File: src/rtl/cpu_int_ctrl.sv
// Interrupt controller for the 6502-style core: fixed-priority IRQs, edge-triggered NMI, BRK, NMI hijack.
// Optional macro CPU_INT_EDGE_IRQ_EN switches IRQ channels from level to latched falling-edge mode.
module cpu_int_ctrl #(
    parameter int NUM_IRQ = 4,
    parameter int SYNC_FF = 2
) (
    input  logic               clk_ph1,
    input  logic               rst,
    input  logic [NUM_IRQ-1:0] irq_n,
    input  logic               nmi_n,
    input  logic [NUM_IRQ-1:0] irq_mask,
    input  logic               i_flag,
    input  logic               poll,
    input  logic               brk,
    input  logic               int_ack,
    input  logic               vec_fetch,
    input  logic [NUM_IRQ-1:0] irq_clr,
    output logic               int_req,
    output logic               b_flag,
    output logic [7:0]         vec_lo,
    output logic [2:0]         src_id,
    output logic [NUM_IRQ-1:0] pending
);

    localparam logic [1:0] S_IDLE = 2'd0;
    localparam logic [1:0] S_REQ  = 2'd1;
    localparam logic [1:0] S_SVC  = 2'd2;

    localparam logic [7:0] VEC_NMI = 8'hFA;
    localparam logic [7:0] VEC_IRQ = 8'hFE;

    logic [SYNC_FF-1:0][NUM_IRQ-1:0] r_irq_sync;
    logic [SYNC_FF-1:0]              r_nmi_sync;
    logic                            r_nmi_prev;
    logic                            r_nmi_lat;
    logic [1:0]                      r_state;
    logic                            r_b_flag;
    logic [7:0]                      r_vec_lo;
    logic [2:0]                      r_src_id;

    logic [NUM_IRQ-1:0] w_irq_s;
    logic               w_nmi_s;
    logic               w_nmi_fall;
    logic               w_irq_hit;
    logic               w_take;
    logic               w_nmi_use;

    function automatic logic [2:0] f_lowest(input logic [NUM_IRQ-1:0] v);
        f_lowest = 3'd0;
        for (int k = NUM_IRQ - 1; k >= 0; k--) begin
            if (v[k]) f_lowest = 3'(k);
        end
    endfunction

    // Synchronisers idle high so reset never looks like a falling edge
    always_ff @(posedge clk_ph1) begin
        if (!rst) begin
            r_irq_sync <= '1;
            r_nmi_sync <= '1;
        end else begin
            r_irq_sync[0] <= irq_n;
            r_nmi_sync[0] <= nmi_n;
            for (int k = 1; k < SYNC_FF; k++) begin
                r_irq_sync[k] <= r_irq_sync[k-1];
                r_nmi_sync[k] <= r_nmi_sync[k-1];
            end
        end
    end

    assign w_irq_s = r_irq_sync[SYNC_FF-1];
    assign w_nmi_s = r_nmi_sync[SYNC_FF-1];

`ifdef CPU_INT_EDGE_IRQ_EN
    logic [NUM_IRQ-1:0] r_irq_prev;
    logic [NUM_IRQ-1:0] r_irq_lat;

    always_ff @(posedge clk_ph1) begin
        if (!rst) begin
            r_irq_prev <= '1;
            r_irq_lat  <= '0;
        end else begin
            r_irq_prev <= w_irq_s;
            r_irq_lat  <= (r_irq_lat & ~irq_clr) | (r_irq_prev & ~w_irq_s);
        end
    end

    assign pending = r_irq_lat & irq_mask;
`else
    logic w_unused_clr;
    assign w_unused_clr = ^irq_clr;
    assign pending      = ~w_irq_s & irq_mask;
`endif

    assign w_nmi_fall = r_nmi_prev & ~w_nmi_s;
    assign w_irq_hit  = (|pending) & ~i_flag;
    assign w_take     = poll & (r_nmi_lat | w_irq_hit);
    assign w_nmi_use  = (r_state == S_SVC) & vec_fetch & r_nmi_lat;

    // A fresh edge on the consuming cycle must not be lost
    always_ff @(posedge clk_ph1) begin
        if (!rst) begin
            r_nmi_prev <= 1'b1;
            r_nmi_lat  <= 1'b0;
        end else begin
            r_nmi_prev <= w_nmi_s;
            if (w_nmi_fall)     r_nmi_lat <= 1'b1;
            else if (w_nmi_use) r_nmi_lat <= 1'b0;
        end
    end

    always_ff @(posedge clk_ph1) begin
        if (!rst) begin
            r_state  <= S_IDLE;
            r_b_flag <= 1'b1;
            r_vec_lo <= VEC_IRQ;
            r_src_id <= 3'd0;
        end else begin
            case (r_state)
                S_IDLE: begin
                    if (w_take) begin
                        r_state <= S_REQ;
                        if (!r_nmi_lat) r_src_id <= f_lowest(pending);
                    end else if (brk) begin
                        r_state  <= S_SVC;
                        r_b_flag <= 1'b1;
                    end
                end
                S_REQ: begin
                    if (int_ack) begin
                        r_state  <= S_SVC;
                        r_b_flag <= 1'b0;
                    end
                end
                S_SVC: begin
                    // NMI hijacks the vector of whichever sequence is running
                    if (vec_fetch) begin
                        r_vec_lo <= r_nmi_lat ? VEC_NMI : VEC_IRQ;
                        r_state  <= S_IDLE;
                    end
                end
                default: r_state <= S_IDLE;
            endcase
        end
    end

    assign int_req = (r_state == S_REQ);
    assign b_flag  = r_b_flag;
    assign vec_lo  = r_vec_lo;
    assign src_id  = r_src_id;

endmodule

File: config.mk
export PLATFORM = asap7
export DESIGN_NAME = cpu_int_ctrl
export DESIGN_NICKNAME = d
export VERILOG_FILES = /design/src/rtl/cpu_int_ctrl.sv
export SDC_FILE = /design/constraint.sdc
export NUM_CORES = 1
export LEC_CHECK = 0
export ABC_AREA = 1
export BUFFER_PORTS_ARGS = -buffer_cell BUFx2_ASAP7_75t_R
export CORE_AREA = 1 1 6.1 6.3
export CORNER = BC
export DETAILED_ROUTE_END_ITERATION = 10
export DIE_AREA = 0 0 7.1 7.3
export MAX_ROUTING_LAYER = M5
export PLACE_DENSITY = 0.82
export SLEW_MARGIN = 30
export SYNTH_ARGS = -nofsm -noshare
export SYNTH_HDL_FRONTEND = slang
export SYNTH_SLANG_ARGS = --single-unit
File: constraint.sdc
# times in ps, capacitances in fF
create_clock -name clk_ph1 -period 180 [get_ports clk_ph1]
set_clock_uncertainty 15 [all_clocks]
set_input_delay 36 -clock clk_ph1 [delete_from_list [all_inputs] [get_ports clk_ph1]]
set_output_delay 36 -clock clk_ph1 [all_outputs]
set_load 0.5 [all_outputs]
# == After elaboration in Yosys (flattened, before gate mapping) ==
# Index checks and enable logic that the tools add are counted.
# word_totals
reg_bits,26
inputBits,20
# classes
eq_ne,7
muxes,16
n_bitwise,11
n_reduce_logical,8
# ops
op,count
$mux W3,4
$mux W2,5
$ne A2 B2 Y1 const B,4
$pmux W2 S3,1
$reduce_and A3 Y1,2
$and A1 B1 Y1,5
$mux W1,5
$and A4 B4 Y4,1
$not A4 Y4,1
$reduce_and A4 Y1,1
$reduce_bool A2 Y1,2
$reduce_or A4 Y1,1
$ne A3 B3 Y1 const B,1
$not A1 Y1,3
$eq A2 B1 Y1 const B,1
$eq A2 B2 Y1 const B,1
$logic_not A2 Y1,1
$pmux W1 S2,1
$reduce_and A2 Y1,1
$or A1 B1 Y1,1

# == Logic depth before layout (Yosys ltp) ==
# Gate-level depths: netlist of the first run.
# depth
word_depth,8
mapped_depth,7
mapped_depth_nobuf,7

# == Worst setup path before layout of the first run ==
# Ideal clock, no wire load.
# synth_path
path_type,flip-flop to flip-flop
from,reg r_state[0]
to,"reg r_src_id[0], in the netlist src_id[0]"
t_arrival_ps,134.2
required_time_ps,149.6
path_slack_ps,15.3
path_stages_with_launch,6
path_buffers,0
path_cell_list,DFFHQNx1 -> AND2x4 -> INVx1 -> OR4x2 -> AND2x2 -> NOR2x2
# synth_via
elab_chain_cells,2
# synth_lines
item,line,source
from (decl),36,logic [1:0] r_state;
from (signal assigned),113,r_state <= S_IDLE;
from (signal assigned),121,r_state <= S_REQ;
from (signal assigned),124,r_state <= S_SVC;
$logic_not A2 Y1,118,case (r_state)
$reduce_and A3 Y1 (no source line),-,
to (signal assigned),122,if (!r_nmi_lat) r_src_id <= f_lowest(pending);
to (decl),39,logic [2:0] r_src_id;
# Every way passes these cells.
# A chain may end at the register's enable or synchronous reset.

# == Worst setup path in the final report of the first run ==
# layout_path
from,reg r_state[1]
to,out int_req
# layout_via
elab_chain_cells,1
# layout_lines
item,line,source
$eq A2 B1 Y1,146,assign int_req = (r_state == S_REQ);
to (decl),18,"output logic int_req,"
# Every way passes these cells.

==> flow_summary.json, run 1 <==
{
  "vdd_drop_max_mv": 7.04,
  "layout_common_cells": "BUFx2, DFFHQNx1, INVx1",
  "insertedDiodeCount": 0,
  "worstRegToRegCells": 6,
  "rsz0062_at_grt": "no",
  "wl_m2_um": 68,
  "hold_viol_final": 0,
  "synth_flop_cell": "DFFHQNx1",
  "clk_latency_ps": 33,
  "ant_nets": 0,
  "fillers": 147,
  "via_count": 768,
  "rows": 19,
  "p_leak_nw": 9.05,
  "p_per_area_mw_per_mm2": 19700,
  "syn_to_final_growth_pct": 28.9,
  "min_period_ps": 175,
  "fin_nets": 149,
  "cts_buffer_depth": 2,
  "track_usage_pct": 6.04,
  "async_flop_share_pct": 0,
  "hold_class": "primary input to flop",
  "status": "finished, final reports clean",
  "crit_type": "flop to output port",
  "syn_avg_cell_area_um2": 0.125,
  "clkSinkCount": 18,
  "grt_pass1_vias": 793,
  "end_kind": "output port",
  "wl_m3_um": 76,
  "holdWs_ps": 11.1,
  "arrival_ps": 124,
  "grt_pass1_wl_um": 303,
  "tightest_slew_ps": 37.1,
  "m2_usage_pct": 8.97,
  "synth_cell_types": 19,
  "fin_tns_setup_ps": 0,
  "cts_tree": "done",
  "start_util_pct": 46.2,
  "min_path_cells": 3,
  "mostFrequentLayoutCell": "BUFx2",
  "die_h_um": 7.30,
  "numCtsBuffers": 3,
  "fin_util_pct": 59.6,
  "drv_cap": 0,
  "yosysWarnings": 1,
  "core_um2": 25.8,
  "drive_gt1_share_pct": 48.4,
  "relSlewSlack_pct": 88.4,
  "clkTransAtPathRegs_ps": 23,
  "m4_usage_pct": 1.54,
  "io_pins": 37,
  "post_drt_wl_per_cell_um": 1.04,
  "drt-pass1-iter-count": 2,
  "post-route-drc-count": 0,
  "m3_usage_pct": 8.81,
  "drt_iter0_drc": 3,
  "die_w_um": 7.10,
  "portBuffers": 24,
  "setup_viol": 0,
  "post-route-period-util_pct": 97.1,
  "gp_routability_congestion": 0.498,
  "dpl.hpwl_um": 152,
  "routed_wl_um": 172,
  "fmax_mhz": 5720,
  "seq_area_frac_synth_pct": 44.1,
  "gr-total-overflow": 0,
  "dieArea_um2": 51.8,
  "report.final.slew_viol_count": 0,
  "cts_max_level": 1,
  "avgViaCountPerCell": 4.63,
  "grt_max_degree": 12,
  "synth_area_um2": 11.9,
  "critPathLaunchType": "flop",
  "path_max_fanout": 4,
  "top_usage_layer": "M2",
  "required_ps": 129,
  "wl_m4_um": 10,
  "ys_ff_latch": 18,
  "clockRootBuffer": "BUFx2",
  "synth_cells": 95
}
## routing by layer
layer / part of all wire (%) / vias up
M1: - / 334
M2: 40 / 375
M3: 44 / 39
M4: 5.8 / 20
M5: 9.9 / 0
M6: 0 / 0
M7: 0 / -
## critical path, cell delays in order (launching register included)
cell and delay, ps:
DFFHQNx2 52, INVx2 14, NOR2x2 10, BUFx2 14
## layout make-up
| cell class | instances | area (um^2) | area share [%] |
|---|---|---|---|
| Timing Repair Buffer | 32 | 2.38 | 15.5 |
| Sequential cell | 18 | 5.26 | 34.3 |
| Tie cell | 8 | 0.350 | 2.28 |
| Multi-Input combinational cell | 47 | 5.04 | 32.9 |
| Tap cell | 38 | 1.11 | 7.22 |
| Inverter | 19 | 0.875 | 5.70 |
| Clock buffer | 4 | 0.335 | 2.18 |
## power by group
part	internal (mW)	leakage, nW	switching (mW)
Combinational	0.0289	6.24	0.0275
Sequential	0.159	2.60	0.00513
Clock	0.0360	0.217	0.0471
Total	0.223	9.05	0.0797
## sequential cells by signal, summed over array words and instances, names as in the netlist
register and flops:
r_irq_sync 4, w_irq_s 4, r_nmi_sync 2, r_state 2, src_id 2, b_flag 1, r_nmi_lat 1, r_nmi_prev 1
vec_lo 1
## per-stage QoR
step | cells | setup slack [ps] | total power [mW] | area [um^2]
after floorplan | 101 | 15.3 | 0.210 | 12.2
after global placement | 157 | 8.88 | 0.223 | 14.6
after detailed placement | 157 | 7.06 | 0.224 | 14.6
after CTS | 166 | 0.615 | 0.305 | 15.3
after global routing | 166 | 0.848 | 0.311 | 15.4
final | 166 | 5.31 | 0.303 | 15.4
## cell families after synthesis
kind of cell / Yosys count / synth area share [%]
AO/OA/AOI/OAI: 15 / 13.7
flip-flops: 18 / 44.1
buffers and inverters: 28 / 12.9
AND/OR/NAND/NOR: 32 / 28.6
other: 2 / 0.734
## path summary, 6_finish.rpt
path	from	end	slack, ps
worst min register to register	r_nmi_sync[0]$_SDFF_PN1_	r_nmi_sync[1]$_SDFF_PN1_	14
worst max register to register	r_state[1]$_SDFFE_PN0P_	src_id[1]$_SDFFE_PN0P_	8
worst min-delay path	rst	r_nmi_sync[1]$_SDFF_PN1_	11
worst max-delay path	r_state[1]$_SDFFE_PN0P_	int_req	5
## synthesized netlist by cell type, types with 2 or more instances
| master | count | area, um^2 |
|---|---|---|
| DFFHQNx1 | 18 | 5.25 |
| INVx1 | 16 | 0.700 |
| BUFx2 | 9 | 0.656 |
| NAND2x1 | 8 | 0.700 |
| NAND2x2 | 6 | 0.875 |
| OAI21x1 | 5 | 0.583 |
| OR2x2 | 5 | 0.437 |
| AND2x2 | 4 | 0.350 |
| AND3x1 | 4 | 0.350 |
| AO21x1 | 4 | 0.350 |
| AOI21x1 | 3 | 0.350 |
| INVx2 | 3 | 0.175 |
| NOR2x2 | 3 | 0.437 |
| OA21x2 | 2 | 0.204 |
## repair_timing
| action | in CTS | in global routing |
|---|---|---|
| resized for setup | 0 | 1 |
| hold endpoints to repair | 5 | 0 |
| hold buffers | 5 | 0 |
| setup buffers | 0 | 1 |
| endpoints found under the setup margin | 0 | 1 |
Power figures use the tool's default switching activity.
==> inputs of run 2 (changes only) <==
GPL_TIMING_DRIVEN = 0   (was default)
==> flow_summary.json, run 2 (synthesis results as in run 1) <==
{
  "syn_to_final_growth_pct": 34.3,
  "hold_viol_final": 0,
  "end_kind": "output port",
  "insertedDiodeCount": 0,
  "hold_class": "primary input to flop",
  "report.final.slew_viol_count": 0,
  "rows": 19,
  "min_period_ps": 172,
  "cts_tree": "done",
  "avgViaCountPerCell": 4.47,
  "post-route-period-util_pct": 95.4,
  "die_h_um": 7.30,
  "drv_cap": 0,
  "reg2reg_from": "r_state[1]$_SDFFE_PN0P_",
  "r2r_end": "src_id[1]$_SDFFE_PN0P_",
  "gp_routability_congestion": 0.497,
  "fillers": 152,
  "arrival_ps": 121,
  "routed_wl_um": 177,
  "path_max_fanout": 3,
  "critPathMaxStageDelay_ps": 49,
  "critPathLaunchType": "flop",
  "hold_start": "rst",
  "tightest_slew_ps": 41.5,
  "mostFrequentLayoutCell": "BUFx2",
  "p_per_area_mw_per_mm2": 19300,
  "via_count": 782,
  "clkTransAtPathRegs_ps": 23,
  "rsz0062_at_grt": "no",
  "core_um2": 25.8,
  "post_dp_cell_area_um2": 15.0,
  "dieArea_um2": 51.8,
  "clockRootBuffer": "BUFx2",
  "clk_latency_ps": 33,
  "status": "finished, final reports clean",
  "crit_type": "flop to output port",
  "grt_pass1_wl_um": 308,
  "drive_gt1_share_pct": 51.8,
  "min_path_cells": 3,
  "p_leak_nw": 9.80,
  "start_util_pct": 46.2,
  "dpl.hpwl_um": 152,
  "worstRegToRegCells": 6,
  "holdWs_ps": 6.40,
  "cts_buffer_depth": 2,
  "portBuffers": 24,
  "cts_max_level": 1,
  "relSlewSlack_pct": 87.0,
  "clkSinkCount": 18,
  "drt-pass1-iter-count": 2,
  "post_drt_wl_per_cell_um": 1.01,
  "vdd_drop_max_mv": 7.11,
  "final_cells": 175,
  "place_inst": 163,
  "grt_pass1_vias": 782,
  "worstPathCellList": "INVx2 > NOR2x2 > BUFx2",
  "fmax_mhz": 5820,
  "required_ps": 129,
  "grt_max_degree": 11,
  "fin_tns_setup_ps": 0,
  "gr-total-overflow": 0,
  "drt_iter0_drc": 22,
  "power_mw": 0.308,
  "setup_viol": 0,
  "layout_common_cells": "BUFx2, DFFHQNx1, INVx1",
  "fin_nets": 158,
  "track_usage_pct": 6.20,
  "ant_nets": 0,
  "post-route-drc-count": 0,
  "die_w_um": 7.10,
  "cpMaxStageDelayCell": "DFFHQNx2",
  "numCtsBuffers": 3,
  "io_pins": 37,
  "fin_area_um2": 16.0,
  "min_to": "r_nmi_prev$_SDFF_PN1_",
  "timing.reg2reg.setup_slack_ps": 10
}
[run 2: how the worst max path moves through the flow]
stage / from / to / slack, ps / cells past startpoint
3_3_place_gp: irq_mask[2] / src_id[1]$_SDFFE_PN0P_ / 9 / 7
6_report: r_state[1]$_SDFFE_PN0P_ / int_req / 8 / 3
5_1_grt: r_state[0]$_SDFFE_PN0P_ / int_req / 4 / 2
3_5_place_dp: irq_mask[2] / src_id[1]$_SDFFE_PN0P_ / 7 / 7
2_1_floorplan: r_state[0]$_SDFFE_PN0P_ / src_id[0]$_SDFFE_PN0P_ / 15 / 5
4_1_cts: r_state[1]$_SDFFE_PN0P_ / int_req / 0.2 / 3
[run 2: metal layers]
metal	wire length (um)	part of all wire, %	vias up	track usage [%]
M3	80	45	42	8.81
M5	16	9.0	0	3.33
M7	0	0	-	-
M2	69	39	367	9.46
M1	-	-	352	-
M6	0	0	0	-
M4	11	6.2	21	1.95
[run 2: stage by stage]
stage	worst slack, ps	util, %
2_1_floorplan	15.3	-
5_1_grt	4.26	62.1
3_5_place_dp	6.87	58.3
4_1_cts	0.189	61.1
3_3_place_gp	8.91	58.3
6_report	8.28	62.1
[run 2: timing repair]
item | in CTS | in global routing
gates resized for setup | 0 | 1
hold buffers | 5 | 1
setup endpoints to repair | 0 | 1
setup buffers | 0 | 2
hold endpoints to repair | 5 | 1
[run 2: power by group]
group | switching, mW | leakage, nW | internal (mW) | total [mW]
combinational | 0.0286 | 6.99 | 0.0326 | 0.0612
sequential | 0.00506 | 2.60 | 0.158 | 0.164
clock | 0.0473 | 0.217 | 0.0360 | 0.0833
total | 0.0810 | 9.80 | 0.227 | 0.308
[run 2: area by class of cell]
type                            count  area, um^2  area share [%]
Buffer                              9       0.656            4.10
Clock buffer                        4       0.335            2.10
Inverter                           19       0.875            5.47
Multi-Input combinational cell     47        5.04            31.5
Sequential cell                    18        5.26            32.9
Tap cell                           38        1.11            6.93
Tie cell                            8       0.350            2.19
Timing Repair Buffer               32        2.36            14.8
[run 2: critical path, delay by kind of cell (launching register included)]
family | cells | cell delay, ps
AND/OR/NAND/NOR | 1 | 10
buffers and inverters | 2 | 29
flip-flops | 1 | 49
==> inputs of run 3 (changes only) <==
BUFFER_PORTS_ARGS = default   (was -buffer_cell BUFx2_ASAP7_75t_R)
CORE_AREA = 1 1 5.6 5.8   (was 1 1 6.1 6.3)
DIE_AREA = 0 0 6.6 6.8   (was 0 0 7.1 7.3)
DONT_BUFFER_PORTS = 1   (was default)
PLACE_DENSITY = 0.81   (was 0.82)
SLEW_MARGIN = default   (was 30)
clock period = 160 ps   (was 180 ps; I/O delays follow)
==> flow_summary.json, run 3 (synthesis results as in run 1) <==
{
  "status": "finished, final reports clean",
  "end_kind": "flop",
  "relSlewSlack_pct": 87.6,
  "routed_wl_um": 178,
  "dpl.hpwl_um": 139,
  "post-route-period-util_pct": 99.1,
  "wl_m2_um": 58,
  "numCtsBuffers": 3,
  "clockRootBuffer": "BUFx2",
  "rows": 17,
  "insertedDiodeCount": 0,
  "grt_pass1_vias": 746,
  "report.final.slew_viol_count": 0,
  "p_per_area_mw_per_mm2": 22800,
  "drive_gt1_share_pct": 47.1,
  "p_leak_nw": 9.52,
  "fin_ws_ps": 1.51,
  "fin_area_um2": 14.9,
  "cts_tree": "done",
  "hold_viol_final": 0,
  "hold_class": "primary input to flop",
  "clkTransAtPathRegs_ps": 24,
  "gr-total-overflow": 0,
  "setup_viol": 0,
  "post_dp_cell_area_um2": 13.3,
  "core_um2": 20.8,
  "clk_latency_ps": 34,
  "tightest_slew_ps": 39.8,
  "vdd_drop_max_mv": 6.84,
  "drv_cap": 0,
  "layout_common_cells": "BUFx2, DFFHQNx1, INVx1",
  "post-route-drc-count": 0,
  "crit_top_cell": "AND2x4",
  "critPathLaunchType": "flop",
  "critPathMaxStageDelay_ps": 51,
  "gp_routability_congestion": 0.497,
  "rsz0062_at_grt": "yes",
  "ant_nets": 0,
  "path_max_fanout": 4,
  "crit_type": "flop to flop",
  "io_pins": 37,
  "wl_m4_um": 16,
  "worstPathCellList": "AND2x4 > INVx2 > OR4x2 > AND2x4 > NOR2x2",
  "via_count": 759,
  "cts_max_level": 1,
  "die_w_um": 6.60,
  "min_period_ps": 158,
  "fin_nets": 142,
  "die_h_um": 6.80,
  "fmax_mhz": 6310,
  "syn_to_final_growth_pct": 25.2,
  "cts_buffer_depth": 2,
  "track_usage_pct": 7.00,
  "portBuffers": 0,
  "mostFrequentLayoutCell": "BUFx2",
  "drt_iter0_drc": 0,
  "drt-pass1-iter-count": 1,
  "start_util_pct": 57.2,
  "required_ps": 171,
  "cpMaxStageDelayCell": "DFFHQNx2",
  "arrival_ps": 169,
  "pre_cts_ws_ps": -5.18,
  "dieArea_um2": 44.9,
  "avgViaCountPerCell": 4.90,
  "wl_m3_um": 82,
  "grt_max_degree": 11,
  "clkSinkCount": 18,
  "post_drt_wl_per_cell_um": 1.15,
  "grt_pass1_wl_um": 290
}
[run 3: cell types whose count changed in the layout (fill, tap and decap cells not counted), sizes merged]
cell  previous run  this run
BUF             45        29
[run 3: where the power goes]
| group | internal, mW | leakage [nW] | total (mW) | switching, mW |
|---|---|---|---|---|
| logic | 0.0314 | 6.66 | 0.0605 | 0.0291 |
| clock network | 0.0405 | 0.217 | 0.0946 | 0.0541 |
| registers | 0.178 | 2.64 | 0.184 | 0.00601 |
[run 3: per-stage QoR]
stage	hold slack [ps]	util, %	power [mW]	instances	TNS [ps]
final	1.70	71.6	0.340	155	0
after floorplan	13.8	-	0.238	101	-1.83
after CTS	0.174	70.9	0.338	153	0
after global routing	1.26	71.6	0.348	155	-7.12
after detailed placement	14.8	63.9	0.241	135	-10.3
after global placement	14.3	63.9	0.240	135	-9.02
[run 3: what timing repair did]
| action | in CTS | in global routing |
|---|---|---|
| setup endpoints to repair | 2 | 3 |
| hold buffers | 13 | 1 |
| endpoints found under the hold margin | 14 | 1 |
| pin swaps | 0 | 0 |
| gates resized for setup | 1 | 0 |
| setup buffers | 1 | 1 |
[run 3: path summary, 6_finish.rpt]
path	startpoint	endpoint	slack, ps	cells past startpoint
setup / recovery	r_state[1]$_SDFFE_PN0P_	src_id[0]$_SDFFE_PN0P_	2	5
setup reg to reg	r_state[1]$_SDFFE_PN0P_	src_id[0]$_SDFFE_PN0P_	2	5
hold reg to reg	r_nmi_sync[0]$_SDFF_PN1_	r_nmi_sync[1]$_SDFF_PN1_	13	1
hold / removal	rst	r_nmi_prev$_SDFF_PN1_	2	3
[run 3: layout make-up]
cell class | instances | area (um^2)
Buffer | 9 | 0.656
Clock buffer | 4 | 0.335
Fill cell | 105 | 5.90
Inverter | 19 | 0.889
Multi-Input combinational cell | 47 | 5.16
Sequential cell | 18 | 5.28
Tap cell | 34 | 0.991
Tie cell | 8 | 0.350
Timing Repair Buffer | 16 | 1.25
[run 3: per-layer routing]
metal,vias to the layer above,GRT usage [%],share of wire (%)
M2,367,9.46,33
M3,47,10.5,46
M5,0,4.12,11
M7,-,-,0
M4,25,2.57,9.0
M1,320,-,-
M6,0,-,0
[run 3: worst max-delay path: cells and delay by family, from the launching register on]
kind | cells | cell delay, ps
and+or+nand+nor | 4 | 79
buffers and inverters | 1 | 4
DFF | 1 | 51
